This run uses the ASAP7 PDK with modified .lib files. The gates' delay, capacitance and power values were changed, so the results differ from those of the original ASAP7. The other PDK files (.lef, .gds, wire RC) are unchanged.

--- src/rtl/serializer_param_if.sv ---
// Word-in / bit-out bundle for the parametrised serializer.
// Latency: none, wires only.
// Backpressure: in_ready from the slave qualifies in_valid from the master.
interface serializer_param_if #(
   parameter int WIDTH = 8
);
   logic             in_valid;
   logic             in_ready;
   logic [WIDTH-1:0] in_data;
   logic             in_msb_first;
   logic             out_bit;
   logic             out_valid;
   logic             out_sof;
   logic             out_eof;

   // Word producer side
   modport master (
      output in_valid, in_data, in_msb_first,
      input  in_ready, out_bit, out_valid, out_sof, out_eof
   );

   // Serializer side
   modport slave (
      input  in_valid, in_data, in_msb_first,
      output in_ready, out_bit, out_valid, out_sof, out_eof
   );
endinterface

--- src/rtl/serializer_param.sv ---
// Parallel-to-serial converter: WIDTH-bit words out one bit per clock, per-word bit order, sof/eof markers.
// Latency: word accepted at edge k into an idle shifter shows bit i in cycle k+1+i.
// Backpressure: one-word hold buffer behind the shifter; in_ready drops only while hold is full or in reset.
module serializer_param #(
   parameter int   WIDTH    = 8,
   parameter logic IDLE_BIT = 1'b0
) (
   input  logic               clk,
   input  logic               rst,
   serializer_param_if.slave  bus
);

   localparam int            CW   = $clog2(WIDTH);
   localparam logic [CW-1:0] LAST = CW'(WIDTH - 1);

   typedef enum logic {
      IDLE  = 1'b0,
      SHIFT = 1'b1
   } state_t;

   state_t           state_q, state_d;
   logic [WIDTH-1:0] shift_q, shift_d;
   logic             shift_msb_q, shift_msb_d;
   logic [WIDTH-1:0] hold_q, hold_d;
   logic             hold_msb_q, hold_msb_d;
   logic             hold_full_q, hold_full_d;
   logic [CW-1:0]    cnt_q, cnt_d;
   logic             accept;
   logic             busy;
   logic [CW-1:0]    bit_idx;

   // Ready depends only on registered hold state and reset, never on in_valid.
   assign bus.in_ready = !hold_full_q && !rst;
   assign accept       = bus.in_valid && !hold_full_q && !rst;

   // Next-state: load idle shifter directly, park early arrivals in hold, refill at last bit.
   always_comb begin
      state_d     = state_q;
      shift_d     = shift_q;
      shift_msb_d = shift_msb_q;
      hold_d      = hold_q;
      hold_msb_d  = hold_msb_q;
      hold_full_d = hold_full_q;
      cnt_d       = cnt_q;

      case (state_q)
         IDLE: begin
            if (accept) begin
               shift_d     = bus.in_data;
               shift_msb_d = bus.in_msb_first;
               cnt_d       = '0;
               state_d     = SHIFT;
            end
         end

         SHIFT: begin
            if (cnt_q == LAST) begin
               cnt_d = '0;
               if (hold_full_q) begin
                  // Hold refills the shifter; in_ready is low so nothing is accepted here.
                  shift_d     = hold_q;
                  shift_msb_d = hold_msb_q;
                  hold_full_d = 1'b0;
               end else if (accept) begin
                  shift_d     = bus.in_data;
                  shift_msb_d = bus.in_msb_first;
               end else begin
                  state_d = IDLE;
               end
            end else begin
               cnt_d = cnt_q + CW'(1);
               if (accept) begin
                  hold_d      = bus.in_data;
                  hold_msb_d  = bus.in_msb_first;
                  hold_full_d = 1'b1;
               end
            end
         end

         default: begin
            state_d = IDLE;
         end
      endcase
   end

   // State register; reset discards both the word in flight and the held word.
   always_ff @(posedge clk) begin
      if (rst) begin
         state_q     <= IDLE;
         shift_q     <= '0;
         shift_msb_q <= 1'b0;
         hold_q      <= '0;
         hold_msb_q  <= 1'b0;
         hold_full_q <= 1'b0;
         cnt_q       <= '0;
      end else begin
         state_q     <= state_d;
         shift_q     <= shift_d;
         shift_msb_q <= shift_msb_d;
         hold_q      <= hold_d;
         hold_msb_q  <= hold_msb_d;
         hold_full_q <= hold_full_d;
         cnt_q       <= cnt_d;
      end
   end

   // Serial outputs decode registered state only.
   assign busy          = (state_q == SHIFT);
   assign bit_idx       = shift_msb_q ? (LAST - cnt_q) : cnt_q;
   assign bus.out_valid = busy;
   assign bus.out_bit   = busy ? shift_q[bit_idx] : IDLE_BIT;
   assign bus.out_sof   = busy && (cnt_q == '0);
   assign bus.out_eof   = busy && (cnt_q == LAST);

endmodule

--- src/flat_wrapper.sv ---
// flat-port wrapper written by rule: the top's interface ports become plain ports
module serializer_param_flat 
#(
   parameter int   WIDTH    = 8,
   parameter logic IDLE_BIT = 1'b0
)
  (clk, rst, bus_in_valid, bus_in_data, bus_in_msb_first, bus_in_ready, bus_out_bit, bus_out_valid, bus_out_sof, bus_out_eof);
  serializer_param_if #(.WIDTH(WIDTH)) bus_i ();
  input  logic clk;
  input  logic rst;
  input wire logic [$bits(bus_i.in_valid)-1:0] bus_in_valid;
  input wire logic [$bits(bus_i.in_data)-1:0] bus_in_data;
  input wire logic [$bits(bus_i.in_msb_first)-1:0] bus_in_msb_first;
  output wire logic [$bits(bus_i.in_ready)-1:0] bus_in_ready;
  output wire logic [$bits(bus_i.out_bit)-1:0] bus_out_bit;
  output wire logic [$bits(bus_i.out_valid)-1:0] bus_out_valid;
  output wire logic [$bits(bus_i.out_sof)-1:0] bus_out_sof;
  output wire logic [$bits(bus_i.out_eof)-1:0] bus_out_eof;
  assign bus_i.in_valid = bus_in_valid;
  assign bus_i.in_data = bus_in_data;
  assign bus_i.in_msb_first = bus_in_msb_first;
  assign bus_in_ready = bus_i.in_ready;
  assign bus_out_bit = bus_i.out_bit;
  assign bus_out_valid = bus_i.out_valid;
  assign bus_out_sof = bus_i.out_sof;
  assign bus_out_eof = bus_i.out_eof;
  serializer_param #(.WIDTH(WIDTH), .IDLE_BIT(IDLE_BIT)) u_core (.clk(clk), .rst(rst), .bus(bus_i));
endmodule
--- config.mk ---
export PLATFORM = asap7
export DESIGN_NAME = serializer_param_flat
export DESIGN_NICKNAME = d
export VERILOG_FILES = /design/src/rtl/serializer_param_if.sv /design/src/rtl/serializer_param.sv /design/src/flat_wrapper.sv
export SDC_FILE = /design/constraint.sdc
export NUM_CORES = 1
export LEC_CHECK = 0
export BUFFER_PORTS_ARGS = -buffer_cell BUFx2_ASAP7_75t_R
export CAP_MARGIN = 20
export CORE_ASPECT_RATIO = 0.5
export CORE_MARGIN = 1
export CORE_UTILIZATION = 50
export CORNER = TC
export CTS_CLUSTER_SIZE = 10
export DETAILED_ROUTE_END_ITERATION = 6
export GPL_TIMING_DRIVEN = 0
export PLACE_DENSITY = 0.69
export RECOVER_POWER = 25
export REMOVE_ABC_BUFFERS = 1
export SLEW_MARGIN = 20
export SYNTH_ARGS = -nofsm -noshare
export SYNTH_HDL_FRONTEND = slang
export SYNTH_SLANG_ARGS = --single-unit
export TC_NLDM_LIB_FILES = /design/modified/asap7sc7p5t_AO_RVT_TT_nldm_211120.lib /design/modified/asap7sc7p5t_INVBUF_RVT_TT_nldm_220122.lib /design/modified/asap7sc7p5t_OA_RVT_TT_nldm_211120.lib /design/modified/asap7sc7p5t_SIMPLE_RVT_TT_nldm_211120.lib /design/modified/asap7sc7p5t_SEQ_RVT_TT_nldm_220123.lib
--- constraint.sdc ---
# times in ps, capacitances in fF
create_clock -name clk -period 430 [get_ports clk]
set_input_delay 64.5 -clock clk [delete_from_list [all_inputs] [get_ports clk]]
set_output_delay 64.5 -clock clk [all_outputs]
set_load 5 [all_outputs]
--- asap7_excerpts/config.mk ---
# Some lines of asap7/config.mk
# A value set with ?= is a default, which the design's own settings replace.
export DONT_USE_CELLS          = *x1p*_ASAP7* *xp*_ASAP7*
export DONT_USE_CELLS          += SDF* ICG*
export MIN_ROUTING_LAYER       ?= M2
export MIN_CLK_ROUTING_LAYER   ?= M4
export MAX_ROUTING_LAYER       ?= M7
--- asap7_excerpts/tech.lef ---
# Some lines of asap7/lef/asap7_tech_1x_201209.lef
LAYER M1
  TYPE ROUTING ;
  DIRECTION VERTICAL ;
  PITCH 0.036 ;
  WIDTH 0.018 ;
END M1
LAYER M2
  TYPE ROUTING ;
  DIRECTION HORIZONTAL ;
  WIDTH 0.018 ;
  PITCH 0.045 0.036 ;
END M2
LAYER M3
  TYPE ROUTING ;
  DIRECTION VERTICAL ;
  PITCH 0.036 ;
  WIDTH 0.018 ;
END M3
LAYER M4
  TYPE ROUTING ;
  DIRECTION HORIZONTAL ;
  PITCH 0.048 ;
  WIDTH 0.024 ;
END M4
LAYER M5
  TYPE ROUTING ;
  DIRECTION VERTICAL ;
  PITCH 0.048 ;
  WIDTH 0.024 ;
END M5
LAYER M6
  TYPE ROUTING ;
  DIRECTION HORIZONTAL ;
  PITCH 0.064 ;
  WIDTH 0.032 ;
END M6
LAYER M7
  TYPE ROUTING ;
  DIRECTION VERTICAL ;
  PITCH 0.064 ;
  WIDTH 0.032 ;
  TYPE ROUTING ;
  DIRECTION VERTICAL ;
END M7
# Some lines of asap7/lef/asap7sc7p5t_28_R_1x_220121a.lef
SITE asap7sc7p5t
  CLASS CORE ;
  SIZE 0.054 BY 0.270 ;
END asap7sc7p5t
--- asap7_excerpts/setRC.tcl ---
# Some lines of asap7/setRC.tcl
# Resistance in kohm and capacitance in fF, per um of wire. Final timing uses extracted values instead.
set_layer_rc -layer M2 -resistance 4.62311E-02 -capacitance 1.84542E-01
set_layer_rc -layer M3 -resistance 3.63251E-02 -capacitance 1.53955E-01
set_layer_rc -layer M4 -resistance 2.03083E-02 -capacitance 1.89434E-01
set_layer_rc -layer M5 -resistance 1.93005E-02 -capacitance 1.71593E-01
set_layer_rc -layer M6 -resistance 1.18619E-02 -capacitance 1.76146E-01
set_layer_rc -layer M7 -resistance 1.25311E-02 -capacitance 1.47030E-01
set_wire_rc -signal -resistance 3.23151E-02 -capacitance 1.73323E-01
set_wire_rc -clock -resistance 5.13971E-02 -capacitance 1.44549E-01
--- asap7_excerpts/modified/cells.lib ---
/* modified .lib (not the original values) */
/* An excerpt, not the whole library; the values are the modified ones that the flow read. Cells:
   for some kinds of gate, the type with the most instances after synthesis of the first run. It
   also covers part of the worst setup path after layout of the first run. Delay tables are given
   for some arcs of that path, cut to the rows and columns near its slews and loads. Where several
   tables fit an arc's edges, the slowest sets its delay; tables that set no delay on this path are
   left out. Further tables are examples, with their first few index points only. Units and nominal
   conditions, the same in each file, are given once. Everything else is left out. */
/* /design/modified/asap7sc7p5t_AO_RVT_TT_nldm_211120.lib (modified) */
library (asap7sc7p5t_AO_RVT_TT_nldm_211120) {
  delay_model : table_lookup;
  capacitive_load_unit (1,ff);
  leakage_power_unit : "1pW";
  time_unit : "1ps";
  voltage_unit : "1V";
  input_threshold_pct_fall : 50;
  input_threshold_pct_rise : 50;
  nom_voltage : 0.7;
  output_threshold_pct_fall : 50;
  output_threshold_pct_rise : 50;
  slew_lower_threshold_pct_fall : 10;
  slew_lower_threshold_pct_rise : 10;
  slew_upper_threshold_pct_fall : 90;
  slew_upper_threshold_pct_rise : 90;
  lu_table_template (delay_template_7x7_x1) {
    variable_1 : input_net_transition;
    variable_2 : total_output_net_capacitance;
  }
  cell (AO21x1_ASAP7_75t_R) {
    area : 0.08748;
    leakage_power () {
      value : 95.8531;
    }
    pin (Y) {
      direction : output;
      function : "(A1 * A2) + (B)";
      timing () {
        related_pin : "A2";
        timing_sense : positive_unate;
        timing_type : combinational;
        cell_rise (delay_template_7x7_x1) {
          index_1 ("10, 20, 40");
          index_2 ("0.72, 1.44");
          values ( \
            "19.9788, 23.5699", \
            "23.1332, 26.7112", \
            "27.5052, 31.1776" \
          );
        }
      }
    }
    pin (A1) {
      direction : input;
      capacitance : 0.66167;
    }
    pin (A2) {
      direction : input;
      capacitance : 0.678324;
    }
    pin (B) {
      direction : input;
      capacitance : 0.679177;
    }
  }
  cell (AOI211x1_ASAP7_75t_R) {
    area : 0.17496;
    pin (Y) {
      direction : output;
      function : "(!A1 * !B * !C) + (!A2 * !B * !C)";
      timing () {
        related_pin : "B";
        timing_sense : negative_unate;
        timing_type : combinational;
        when : "(!A1 * A2 * !C)";
        cell_fall (delay_template_7x7_x1) {
          index_1 ("10, 20, 40");
          index_2 ("0.72, 1.44");
          values ( \
            "10.8437, 13.4994", \
            "14.2325, 17.2761", \
            "19.0804, 23.218" \
          );
        }
      }
    }
    pin (A1) {
      direction : input;
      capacitance : 0.977409;
    }
    pin (A2) {
      direction : input;
      capacitance : 1.07702;
    }
    pin (B) {
      direction : input;
      capacitance : 1.048;
    }
    pin (C) {
      direction : input;
      capacitance : 1.14739;
    }
  }
}
/* /design/modified/asap7sc7p5t_INVBUF_RVT_TT_nldm_220122.lib (modified) */
library (asap7sc7p5t_INVBUF_RVT_TT_nldm_211120) {
  lu_table_template (delay_template_7x7_x1) {
    variable_1 : input_net_transition;
    variable_2 : total_output_net_capacitance;
  }
  cell (BUFx2_ASAP7_75t_R) {
    area : 0.0729;
    leakage_power () {
      value : 77.7628;
    }
    pin (Y) {
      direction : output;
      function : "A";
    }
    pin (A) {
      direction : input;
      capacitance : 0.443452;
    }
  }
  cell (BUFx6f_ASAP7_75t_R) {
    area : 0.1458;
    pin (Y) {
      direction : output;
      function : "A";
      timing () {
        related_pin : "A";
        timing_sense : positive_unate;
        timing_type : combinational;
        cell_fall (delay_template_7x7_x1) {
          index_1 ("20, 40");
          index_2 ("5.76, 11.52");
          values ( \
            "27.7051, 32.1511", \
            "34.9307, 39.5312" \
          );
        }
      }
    }
    pin (A) {
      direction : input;
      capacitance : 0.998382;
    }
  }
  cell (INVx1_ASAP7_75t_R) {
    area : 0.04374;
    leakage_power () {
      value : 34.2764;
    }
    pin (Y) {
      direction : output;
      function : "!A";
      timing () {
        related_pin : "A";
        timing_sense : negative_unate;
        timing_type : combinational;
        cell_rise (delay_template_7x7_x1) {
          index_1 ("10, 20");
          index_2 ("0.72, 1.44");
          values ( \
            "14.3539, 19.1662", \
            "19.1288, 25.1932" \
          );
        }
      }
    }
    pin (A) {
      direction : input;
      capacitance : 0.564134;
    }
  }
}
/* /design/modified/asap7sc7p5t_OA_RVT_TT_nldm_211120.lib (modified) */
library (asap7sc7p5t_OA_RVT_TT_nldm_211120) {
  lu_table_template (delay_template_7x7_x1) {
    variable_1 : input_net_transition;
    variable_2 : total_output_net_capacitance;
  }
  power_lut_template (power_template_7x7_x1) {
    variable_1 : input_transition_time;
    variable_2 : total_output_net_capacitance;
  }
  cell (OA211x2_ASAP7_75t_R) {
    area : 0.11664;
    leakage_power () {
      value : 172.706;
    }
    pin (Y) {
      direction : output;
      function : "(A1 * B * C) + (A2 * B * C)";
      timing () {
        related_pin : "A1";
        timing_sense : positive_unate;
        timing_type : combinational;
        cell_rise (delay_template_7x7_x1) {
          index_1 ("5, 10");
          index_2 ("1.44, 2.88, 5.76");
          values ( \
            "43.7627, 50.7273, 62.3554", \
            "46.1066, 53.0799, 64.6943" \
          );
        }
      }
      internal_power () {
        related_pin : "C";
        when : "(!A1 * A2 * B)";
        rise_power (power_template_7x7_x1) {
          index_1 ("5, 10, 20");
          index_2 ("1.44, 2.88, 5.76");
          values ( \
            "0.251782, 0.260053, 0.270619", \
            "0.249145, 0.257602, 0.268894", \
            "0.247267, 0.255075, 0.265689" \
          );
        }
      }
    }
    pin (A1) {
      direction : input;
      capacitance : 0.444164;
    }
    pin (A2) {
      direction : input;
      capacitance : 0.470386;
    }
    pin (B) {
      direction : input;
      capacitance : 0.358369;
    }
    pin (C) {
      direction : input;
      capacitance : 0.368053;
    }
  }
}
/* /design/modified/asap7sc7p5t_SIMPLE_RVT_TT_nldm_211120.lib (modified) */
library (asap7sc7p5t_SIMPLE_RVT_TT_nldm_211120) {
  lu_table_template (delay_template_7x7_x1) {
    variable_1 : input_net_transition;
    variable_2 : total_output_net_capacitance;
  }
  power_lut_template (power_template_7x7_x1) {
    variable_1 : input_transition_time;
    variable_2 : total_output_net_capacitance;
  }
  cell (AND3x1_ASAP7_75t_R) {
    area : 0.08748;
    leakage_power () {
      value : 90.684;
    }
    pin (Y) {
      direction : output;
      function : "(A * B * C)";
      timing () {
        related_pin : "C";
        timing_sense : positive_unate;
        timing_type : combinational;
        cell_fall (delay_template_7x7_x1) {
          index_1 ("10, 20");
          index_2 ("0.72, 1.44");
          values ( \
            "26.7839, 31.0095", \
            "32.1726, 36.3858" \
          );
        }
      }
    }
    pin (A) {
      direction : input;
      capacitance : 0.666423;
    }
    pin (B) {
      direction : input;
      capacitance : 0.624907;
    }
    pin (C) {
      direction : input;
      capacitance : 0.624088;
    }
  }
  cell (AND4x1_ASAP7_75t_R) {
    area : 0.10206;
    pin (Y) {
      direction : output;
      function : "(A * B * C * D)";
      timing () {
        related_pin : "A";
        timing_sense : positive_unate;
        timing_type : combinational;
        cell_rise (delay_template_7x7_x1) {
          index_1 ("10, 20");
          index_2 ("0.72, 1.44");
          values ( \
            "43.251, 49.8026", \
            "47.3661, 53.8552" \
          );
        }
      }
    }
    pin (A) {
      direction : input;
      capacitance : 0.671921;
    }
    pin (B) {
      direction : input;
      capacitance : 0.624349;
    }
    pin (C) {
      direction : input;
      capacitance : 0.620714;
    }
    pin (D) {
      direction : input;
      capacitance : 0.64159;
    }
  }
  cell (NAND2x1_ASAP7_75t_R) {
    area : 0.08748;
    leakage_power () {
      value : 72.076;
    }
    pin (Y) {
      direction : output;
      function : "(!A) + (!B)";
      timing () {
        related_pin : "A";
        timing_sense : negative_unate;
        timing_type : combinational;
        cell_rise (delay_template_7x7_x1) {
          index_1 ("5, 10, 20");
          index_2 ("0.72, 1.44, 2.88");
          values ( \
            "11.6224, 14.9423, 21.4175", \
            "13.5436, 16.9725, 23.4261", \
            "17.6408, 21.005, 27.5387" \
          );
        }
      }
      internal_power () {
        related_pin : "B";
        rise_power (power_template_7x7_x1) {
          index_1 ("5, 10");
          index_2 ("0.72, 1.44, 2.88");
          values ( \
            "0.226857, 0.235881, 0.24319", \
            "0.217932, 0.225003, 0.233181" \
          );
        }
      }
    }
    pin (A) {
      direction : input;
      capacitance : 1.0991;
    }
    pin (B) {
      direction : input;
      capacitance : 1.09927;
    }
  }
  cell (NOR2x1_ASAP7_75t_R) {
    area : 0.08748;
    leakage_power () {
      value : 54.9821;
    }
    pin (Y) {
      direction : output;
      function : "(!A * !B)";
      timing () {
        related_pin : "A";
        timing_sense : negative_unate;
        timing_type : combinational;
        cell_rise (delay_template_7x7_x1) {
          index_1 ("5, 10, 20");
          index_2 ("0.72, 1.44");
          values ( \
            "8.73638, 11.3774", \
            "10.1517, 12.8136", \
            "12.3989, 15.3609" \
          );
        }
      }
    }
    pin (A) {
      direction : input;
      capacitance : 1.12152;
    }
    pin (B) {
      direction : input;
      capacitance : 1.13924;
    }
  }
  cell (OR3x1_ASAP7_75t_R) {
    area : 0.08748;
    leakage_power () {
      value : 55.3204;
    }
    pin (Y) {
      direction : output;
      function : "(A) + (B) + (C)";
      timing () {
        related_pin : "A";
        timing_sense : positive_unate;
        timing_type : combinational;
        cell_rise (delay_template_7x7_x1) {
          index_1 ("5, 10");
          index_2 ("0.72, 1.44");
          values ( \
            "12.5064, 15.3831", \
            "14.0816, 16.9528" \
          );
        }
      }
    }
    pin (A) {
      direction : input;
      capacitance : 0.573764;
    }
    pin (B) {
      direction : input;
      capacitance : 0.53647;
    }
    pin (C) {
      direction : input;
      capacitance : 0.536748;
    }
  }
}
/* /design/modified/asap7sc7p5t_SEQ_RVT_TT_nldm_220123.lib (modified) */
library (asap7sc7p5t_SEQ_RVT_TT_nldm_220123) {
  lu_table_template (delay_template_7x7) {
    variable_1 : input_net_transition;
    variable_2 : total_output_net_capacitance;
  }
  power_lut_template (passive_power_template_7x1) {
    variable_1 : input_transition_time;
  }
  cell (DFFHQNx1_ASAP7_75t_R) {
    area : 0.2916;
    leakage_power () {
      value : 128.653;
    }
    pin (QN) {
      direction : output;
      function : "IQN";
    }
    pin (CLK) {
      direction : input;
      capacitance : 0.498473;
      internal_power () {
        when : "(!D * !QN)";
        fall_power (passive_power_template_7x1) {
          index_1 ("5, 10, 20");
          values ( \
            "0.591052, 0.587517, 0.581441" \
          );
        }
      }
    }
    pin (D) {
      direction : input;
      capacitance : 0.586763;
    }
    ff (IQN,IQNN) {
      clocked_on : "CLK";
      next_state : "!D";
    }
  }
  cell (DFFHQNx2_ASAP7_75t_R) {
    area : 0.30618;
    pin (QN) {
      direction : output;
      function : "IQN";
      timing () {
        related_pin : "CLK";
        timing_sense : non_unate;
        timing_type : rising_edge;
        cell_fall (delay_template_7x7) {
          index_1 ("40, 80");
          index_2 ("1.44, 2.88, 5.76");
          values ( \
            "74.4543, 81.0817, 91.4184", \
            "83.0453, 89.6787, 100.016" \
          );
        }
      }
    }
    pin (CLK) {
      direction : input;
      capacitance : 0.498602;
    }
    pin (D) {
      direction : input;
      capacitance : 0.58698;
    }
    ff (IQN,IQNN) {
      clocked_on : "CLK";
      next_state : "!D";
    }
  }
}
# results with the modified .lib
The excerpt's cells in the synthesized netlist of the first run

Instances and area:

| cell type        | count | total area (um^2) |
|---|---|---|
| NAND2x1          | 25    | 2.187 |
| DFFHQNx1         | 23    | 6.707 |
| OA211x2          | 18    | 2.100 |
| BUFx2            | 17    | 1.239 |
| AO21x1           | 14    | 1.225 |
| OR3x1            | 14    | 1.225 |
| NOR2x1           | 13    | 1.137 |
| INVx1            | 8     | 0.350 |
| AND3x1           | 4     | 0.350 |
| AND4x1           | 3     | 0.306 |
| AOI211x1         | 2     | 0.350 |
| BUFx6f           | 2     | 0.292 |
| other types (11) | 27    | 3.178 |
| all cells        | 170   | 20.645 |

Slew, load and delay along the final worst setup path of the first run

Loads are pin plus wire capacitance. Wire resistance can move a delay away from a plain table lookup.

Path type: reg2out
Clock arrival at the launching flip-flop: 60.4 ps

Arcs:

| cell type | timing arc | edges      | wire delay to the input (ps) | input slew (ps) | output load (fF) | arc delay (ps) | output arrival (ps) |
|---|---|---|---|---|---|---|---|
| DFFHQNx2  | CLK->QN    | rise->fall | 0.0                          | 53.4            | 3.81             | 87.1           | 147.4 |
| BUFx6f    | A->Y       | fall->fall | 0.6                          | 38.2            | 5.92             | 33.9           | 181.9 |
| AND3x1    | C->Y       | fall->fall | 0.7                          | 15.4            | 0.89             | 30.6           | 213.3 |
| INVx1     | A->Y       | fall->rise | 0.1                          | 15.7            | 0.76             | 17.4           | 230.8 |
| AO21x1    | A2->Y      | rise->rise | 0.1                          | 19.0            | 0.86             | 23.4           | 254.3 |
| AND4x1    | A->Y       | rise->rise | 0.1                          | 13.3            | 1.14             | 48.4           | 302.8 |
| AOI211x1  | B->Y       | rise->fall | 0.1                          | 28.5            | 0.74             | 16.4           | 319.2 |
| BUFx3     | A->Y       | fall->fall | 0.1                          | 26.1            | 5.12             | 34.1           | 353.4 |

Data arrival time: 353.9 ps
Required time: 365.5 ps
Slack: 11.6 ps

# results with the modified .lib
==> results.md, run 1 <==
- Die Span X: 11.1 µm
- Vias: 1,363
- Detailed placement HPWL: 209 µm
- Setup TNS Final: 0 ps
- Multi-input gate area: 10.4 µm²
- Clock transition at path regs: 53 ps
- Post-synthesis adder-cell area fraction: 0%
- Max incr delay on CP: 87 ps
- Insertion delay to the later sink of the worst-skew pair: 60 ps
- CTS Buf Count: 3
- Maximum vdd drop: 0.00205 V
- # DRC: 0
- R2r setup slk: 21 ps
- Hold EP: u_core.cnt_q[1]
- Number of buffers and inverters on the critical path: 3
- CP required: 366 ps
- Global-route wire length before repair: 538 µm
- Number of global-route vias before repair: 1,211
- MaxCap Viol Count: 0
- Syn-to-layout area delta: 2.05%
- Worst path cell trace: BUFx6f > AND3x1 > INVx1 > AO21x1 > AND4x1 > AOI211x1 > BUFx3
- GRT Overall Usage: 5.82%
- Total Power: 0.142 mW
- Mapped Cells: 170
- NumNets Final: 183
- Post-synth top area share: 32.5%
- Slew at the pin closest to its max-slew limit: 183 ps
- Clk sinks: 23
- Slowest cell on the critical path: DFFHQNx2
- CP Launch Type: flip-flop
- Row count: 16
- Final Core Density: 54.1%
- M2 WL: 151 µm
- Dominant cell type by area after synthesis: DFFHQNx1
- Post-synth top cells: NAND2x1, DFFHQNx1, OA211x2, BUFx2
- Final setup violation count: 0
- Avg WL per Cell: 1.60 µm
- DP Cell Count: 187
- Core box area: 39.0 µm²
- PortBufs: 16
- Kind of critical path: flip-flop to primary output
- Yosys reg bits: 23
- PwrDens: 6740 nW/µm²
- # fillers: 235
- Register area share after synthesis: 32.5%
- Worst hold path type: input port to flip-flop
- Final worst path period need: 418 ps
- CTS root buf: BUFx2
- Skew final: 5.69 ps
- Yosys warning count: 1
- Post-synthesis compound-gate area fraction: 23.0%
- Final ANT Viol Nets: 0
- Clock buffer depth: 2
- Fraction of layout cells with a size suffix above 1: 37.6%
- Final Hold Viols: 0
- Xor and xnor area share after synthesis: 0%
- Simple-Gate Fraction of Synth Area: 27.3%
- Iter 0 DRT Violations: 25
- R2R Path End: u_core.hold_q[5]
- CTS tree: done
- Crit path arrival time: 354 ps
- Syn Area/Cell: 0.121 µm²
- H-Tree Depth: 1
- Worst min-delay path startpoint: rst
- Worst R2R Path Depth: 7
- Run status: completed
- Max Freq: 2390 MHz
- Final Cycle Share: 97.3%
- DRT Wirelength: 323 µm
- Final GP Congestion: 0.515
- Die area: 72.6 µm²
- Leading cell type by number of instances after synthesis: NAND2x1
- Yosys cell types: 23
- Die height: 6.54 µm
- Crit Reg-Reg Startpoint: u_core.cnt_q[0]
- Largest family of logic cells by synthesized area: simple AND/OR/NAND/NOR gates
- Register area: 6.75 µm²
- Slew headroom: 42.8%
- M4 wire len: 25 µm
- Top routing layer used: M5
- FFs w/ async S/R, synth: 0%
- Leak: 13.9 nW
- Aggregate global routing overflow: 0
- Hold depth: 2
- Top FF cell, synth: DFFHQNx1
- Synth area leaders: DFFHQNx1, NAND2x1, OA211x2
- Max-slew violations: 0
- I/O pin count: 17
- WL M3: 132 µm
- DR vias/cell: 6.75
- Crit-path max FO: 7
- Final Instance Count excl. Fillers: 202
- Drt first pass iters: 2
- Initial Util: 53.0%
- Cell Area, Synth: 20.6 µm²
- CP endpoint kind: primary output
- ANT cells: 0
- Largest net degree at the start of global routing: 21
- CP top delay family: flip-flops
-- worst reg2reg max path, stage delays in order (launching register included) --
cell and delay [ps]:
DFFHQNx2 87, BUFx6f 34, BUFx3 25, OR3x1 30, BUFx3 25, NAND2x1 18, OR3x1 84, OA211x2 88
-- worst max-delay path by stage --
| stage | startpoint | end | cells past startpoint |
|---|---|---|---|
| floorplan | u_core.cnt_q[0] | bus_out_bit | 5 |
| global placement | u_core.cnt_q[1] | bus_out_bit | 6 |
| detailed placement | u_core.cnt_q[1] | bus_out_bit | 6 |
| global route | u_core.cnt_q[0] | bus_out_bit | 7 |
| finish | u_core.cnt_q[0] | bus_out_bit | 7 |
| CTS | u_core.cnt_q[0] | bus_out_bit | 7 |
-- cell type report --
type                    instances  area share, %
clock inverters                 1          0.484
inverters                       9           1.94
clock buffers                   3           1.04
flip-flops and latches         23           32.0
well taps                      32           4.43
repair buffers                 27           10.7
multi-input cells             107           49.3
-- registers in the layout (all words and copies together) (netlist names) --
| register | count |
|---|---|
| u_core.hold_q | 8 |
| u_core.cnt_q | 3 |
| u_core.hold_full_q | 1 |
| u_core.bus.out_valid | 1 |
| u_core.shift_msb_q | 1 |
| u_core.hold_msb_q | 1 |
| u_core.shift_q | 8 |
-- cell families (layout without fill, tap and decap cells) --
kind of cell           after synthesis  count (layout)
and+or+nand+nor                     63              63
DFF                                 23              23
AOI/OAI and AO/OA                   44              44
buffers and inverters               40              40
-- where the power goes --
part           internal [mW]  total [mW]  switching, mW
Clock                 0.0135      0.0356         0.0220
Combinational         0.0182      0.0314         0.0132
Sequential            0.0705      0.0751        0.00451
-- repair_timing --
action	CTS	global route
endpoints found under the setup margin	1	1
gates cloned	0	0
setup buffers	10	1
gates resized for setup	4	1
hold buffers	0	0
pin swaps	0	1
-- layer usage --
metal	track usage, %	up-vias
M7	0	-
M6	0	0
M5	2.26	0
M4	2.07	12
M3	9.74	61
M2	14.5	732
M1	-	558
-- placed cells by master (no fill, tap or decap), types with 6 or more instances in the layout --
| cell type | Yosys | layout |
|---|---|---|
| NAND2x1 | 25 | 25 |
| DFFHQNx1 | 23 | 20 |
| OA211x2 | 18 | 18 |
| OR3x1 | 14 | 14 |
| INVx1 | 8 | 8 |
| OA21x2 | 6 | 6 |
| BUFx2 | 17 | 18 |
| BUFx3 | 8 | 10 |
| AO21x1 | 14 | 14 |
| NOR2x1 | 13 | 13 |
-- stage by stage --
step	hold slack, ps	setup WS (ps)	area (µm²)
3_5_place_dp	84.0	35.7	19.6
2_1_floorplan	58.8	69.2	17.5
4_1_cts	22.3	8.83	21.0
6_report	22.7	11.6	21.1
3_3_place_gp	84.3	37.6	19.6
5_1_grt	21.0	-0.981	21.1
Note: power is estimated with default switching activity, not from simulation.
==> run 2, diff against run 1 <==
Settings changed: CORE_MARGIN 1 to 2, GPL_TIMING_DRIVEN 0 to not set.
# results with the modified .lib
==> results.md, run 2 (synthesis gave the netlist of run 1 again) <==
- Global-route wire length before repair: 550 µm
- CTS root buf: BUFx2
- Crit-path max FO: 5
- Clock power frac: 24.9%
- M3 usage: 6.44%
- DR vias/cell: 6.68
- Most common cell after layout, fill and taps aside: NAND2x1
- Syn-to-layout area delta: 2.19%
- Total Power: 0.143 mW
- Leak: 13.8 nW
- Final worst path period need: 416 ps
- Max Freq: 2410 MHz
- Kind of critical path: flip-flop to primary output
- Insertion delay to the later sink of the worst-skew pair: 60 ps
- Number of global-route vias before repair: 1,167
- R2r setup slk: 31 ps
- CP startpoint: u_core.cnt_q[1]
- Core box area: 39.0 µm²
- Avg WL per Cell: 1.69 µm
- CP endpoint kind: primary output
- Row count: 16
- Final GP Congestion: 0.537
- CTS Buf Count: 3
- M4 Resource Use GR: 1.26%
- Worst min-delay path startpoint: rst
- Aggregate global routing overflow: 0
- Setup TNS Final: 0 ps
- Comb power frac: 22.5%
- Psw: 0.0397 mW
- Die area: 112 µm²
- Sw Ratio: 27.9%
- NumNets Final: 185
- GR Util M2: 9.46%
- I/O pin count: 17
- RSZ-0062 raised after global routing: false
- GRT Overall Usage: 3.79%
- Run status: completed
- Crit path arrival time: 351 ps
- Most frequent cells in the layout: NAND2x1, DFFHQNx1, OA211x2, BUFx2
- Final setup violation count: 0
- CTS tree: done
- Gr busiest metal: M2
- Detailed placement HPWL: 242 µm
- DRT Wirelength: 345 µm
- Final Hold Viols: 0
- PwrDens: 6750 nW/µm²
- Vias: 1,363
- Clock transition at path regs: 53 ps
- Slew at the pin closest to its max-slew limit: 149 ps
- Iter 0 DRT Violations: 31
- Reg power frac: 52.7%
- Final ANT Viol Nets: 0
- Crit Reg-Reg Startpoint: u_core.bus.out_valid
- Final Cycle Share: 96.7%
- Skew final: 5.69 ps
- Cell Int Power: 0.103 mW
- Initial Util: 53.0%
- H-Tree Depth: 1
- Fraction of layout cells with a size suffix above 1: 38.4%
- Die height: 8.54 µm
- Max-slew violations: 0
- Largest net degree at the start of global routing: 19
- Worst hold path type: input port to flip-flop
- Slew headroom: 53.5%
- Clk sinks: 23
- Maximum vdd drop: 0.00200 V
- ANT cells: 0
- PortBufs: 16
- # DRC: 0
- CP required: 366 ps
- CP Launch Type: flip-flop
- Clock buffer depth: 2
- Drt first pass iters: 2
- Biggest registers after layout: u_core.hold_q (8), u_core.shift_q (8), u_core.cnt_q (3)
- Die Span X: 13.1 µm
- MaxCap Viol Count: 0
run 2: per-layer routing:
| layer | wire [µm] | part of all wire [%] | vias up |
|---|---|---|---|
| M7 | 0 | 0 | - |
| M6 | 0 | 0 | 0 |
| M5 | 18 | 5.2 | 0 |
| M4 | 31 | 9.0 | 12 |
| M3 | 140 | 41 | 87 |
| M2 | 155 | 45 | 702 |
| M1 | - | - | 562 |
run 2: worst max-delay path, cell delays in order (launching register included):
cell and delay [ps]:
DFFHQNx2 83, BUFx3 34, NOR2x1 20, NAND2x1 21
AO21x1 29, AND4x1 53, AOI211x1 15, BUFx3 34
run 2: final cells by class:
class                   count  area [µm²]
clock inverters             1       0.102
clock buffers               3       0.219
repair buffers             29        2.38
inverters                   9       0.408
fillers                   221        17.9
multi-input cells         107        10.3
flip-flops and latches     23        6.75
well taps                  32       0.933
run 2: final timing paths:
| path | to | depth (start not counted) |
|---|---|---|
| worst max register to register | u_core.hold_q[7] | 4 |
| worst max-delay path | bus_out_bit | 7 |
| worst min register to register | u_core.shift_q[7] | 2 |
| worst min-delay path | u_core.cnt_q[0] | 2 |
run 2: metrics by stage:
step | worst slack [ps] | hold slack [ps] | std cells | cell area [µm²] | utilization, %
2_1_floorplan | 69.2 | 58.8 | 139 | 17.5 | -
3_3_place_gp | 52.9 | 84.1 | 190 | 19.9 | 51.0
3_5_place_dp | 44.7 | 84.8 | 190 | 19.9 | 51.0
4_1_cts | 1.01 | 23.3 | 197 | 20.6 | 52.8
5_1_grt | 3.61 | 22.8 | 204 | 21.1 | 54.2
6_report | 14.4 | 24.0 | 204 | 21.1 | 54.2
run 2: power by group through the flow:
stage | clock network (mW) | registers [mW] | logic (mW)
after floorplan | 0 | 0.0780 | 0.0222
after global placement | 0 | 0.0786 | 0.0291
after detailed placement | 0 | 0.0786 | 0.0293
after CTS | 0.0358 | 0.0753 | 0.0315
after global routing | 0.0380 | 0.0754 | 0.0335
final | 0.0354 | 0.0751 | 0.0320
run 2: timing repair:
action                     CTS  global route
setup buffers                3             7
hold buffers                 0             0
gates resized for setup      4             1
setup endpoints to repair    1             1
hold endpoints to repair     0             0
==> run 3, diff against run 2 <==
Settings changed: CORE_MARGIN 2 to not set, CORE_UTILIZATION 50 to 45, PLACE_DENSITY 0.69 to 0.64.
# results with the modified .lib
==> results.md, run 3 (synthesis gave the netlist of run 1 again) <==
- Iter 0 DRT Violations: 56
- CTS tree: done
- Kind of critical path: flip-flop to primary output
- Global-route wire length before repair: 579 µm
- Slew at the pin closest to its max-slew limit: 92.1 ps
- Final GP Congestion: 0.517
- Hold_buf cts: 0
- H-Tree Depth: 1
- Final Hold Viols: 0
- Vias: 1,331
- Final worst path period need: 415 ps
- Max-slew violations: 0
- Die height: 6.79 µm
- Post-route cell area: 20.7 µm²
- Leak: 13.2 nW
- Insertion delay to the later sink of the worst-skew pair: 60 ps
- Skew final: 5.05 ps
- Cell Int Power: 0.102 mW
- Clock buffer depth: 2
- Avg WL per Cell: 1.65 µm
- Initial Util: 47.3%
- PwrDens: 6840 nW/µm²
- NumNets Final: 181
- Sw Ratio: 28.1%
- Largest net degree at the start of global routing: 20
- # DRC: 0
- CP required: 366 ps
- Placed Area: 20.1 µm²
- Clk sinks: 23
- Most common cell after layout, fill and taps aside: NAND2x1
- DR vias/cell: 6.59
- Aggregate global routing overflow: 0
- ANT cells: 0
- Dpl ws: 67.4 ps
- Slew headroom: 71.2%
- Crit path arrival time: 351 ps
- CTS Buf Count: 3
- RSZ-0062 raised after global routing: false
- I/O pin count: 17
- Total Power: 0.142 mW
- Drt first pass iters: 3
- Worst hold path type: input port to flip-flop
- Biggest registers after layout: u_core.hold_q (8), u_core.shift_q (8), u_core.cnt_q (3)
- Die area: 78.6 µm²
- CTS root buf: BUFx2
- Max Freq: 2410 MHz
- Core box area: 43.6 µm²
- Psw: 0.0398 mW
- MaxCap Viol Count: 0
- Number of global-route vias before repair: 1,321
- Run status: completed
- PortBufs: 16
- Final Cycle Share: 96.5%
- Clock power frac: 25.1%
- Most frequent cells in the layout: NAND2x1, DFFHQNx1, BUFx2
- Final setup violation count: 0
- Final worst slack: 14.9 ps
- Comb power frac: 22.0%
- CP endpoint kind: primary output
- Setup TNS Final: 0 ps
- Maximum vdd drop: 0.00209 V
- Detailed placement HPWL: 235 µm
- GRT Overall Usage: 5.77%
- Clock transition at path regs: 53 ps
- # fillers: 255
- Register area: 6.74 µm²
- Syn-to-layout area delta: 0.496%
- DRT Wirelength: 333 µm
- Fraction of layout cells with a size suffix above 1: 36.3%
- Final ANT Viol Nets: 0
- Final Core Density: 47.6%
- Reg power frac: 52.9%
- Crit-path max FO: 7
- Multi-input gate area: 10.3 µm²
- CP Launch Type: flip-flop
- Row count: 17
- Die Span X: 11.6 µm
-- run 3: final cells by class --
cell class                      count  area share [%]
Timing Repair Buffer               25            9.56
Sequential cell                    23            32.5
Clock buffer                        3            1.05
Inverter                            9            1.97
Tap cell                           34            4.78
Multi-Input combinational cell    107            49.7
Clock inverter                      1           0.492
-- run 3: repair_timing --
action	4_1_cts	5_1_grt
gates resized for setup	2	2
setup buffers	3	1
setup endpoints to repair	1	1
gates cloned	0	0
-- run 3: routing by layer --
layer	wire, µm	up-vias	global-route usage [%]	share of wire (%)
M1	-	554	-	-
M6	0	0	0	0
M4	24	10	1.68	7.2
M5	11	0	1.81	3.3
M7	0	-	0	0
M2	153	700	13.0	46
M3	144	67	11.5	43
-- run 3: worst max-delay path: stages (launching register included) --
cell      delay (ps)
DFFHQNx2          85
BUFx3             38
AND2x2            34
AO22x1            26
AND4x1            52
AOI211x1          16
BUFx2             38
-- run 3: power groups by stage --
stage / clock, mW / combinational [mW] / sequential, mW
floorplan: 0 / 0.0222 / 0.0780
global placement: 0 / 0.0296 / 0.0784
detailed placement: 0 / 0.0297 / 0.0784
CTS: 0.0366 / 0.0314 / 0.0752
global route: 0.0378 / 0.0327 / 0.0754
finish: 0.0356 / 0.0312 / 0.0751
-- run 3: path summary, 6_finish.rpt --
| kind | from | end | slack (ps) | cells after the start |
|---|---|---|---|---|
| worst max-delay path | u_core.cnt_q[2] | bus_out_bit | 15 | 6 |
| worst min-delay path | rst | u_core.cnt_q[1] | 24 | 2 |
| worst max register to register | u_core.bus.out_valid | u_core.shift_msb_q | 52 | 4 |
| worst min register to register | u_core.shift_q[7] | u_core.shift_q[7] | 86 | 2 |
-- run 3: metrics by stage --
step                      cells  hold slack [ps]
after floorplan             139             58.8
after global placement      194             85.7
after detailed placement    194             85.6
after CTS                   201             22.6
after global routing        202             23.5
final                       202             23.9
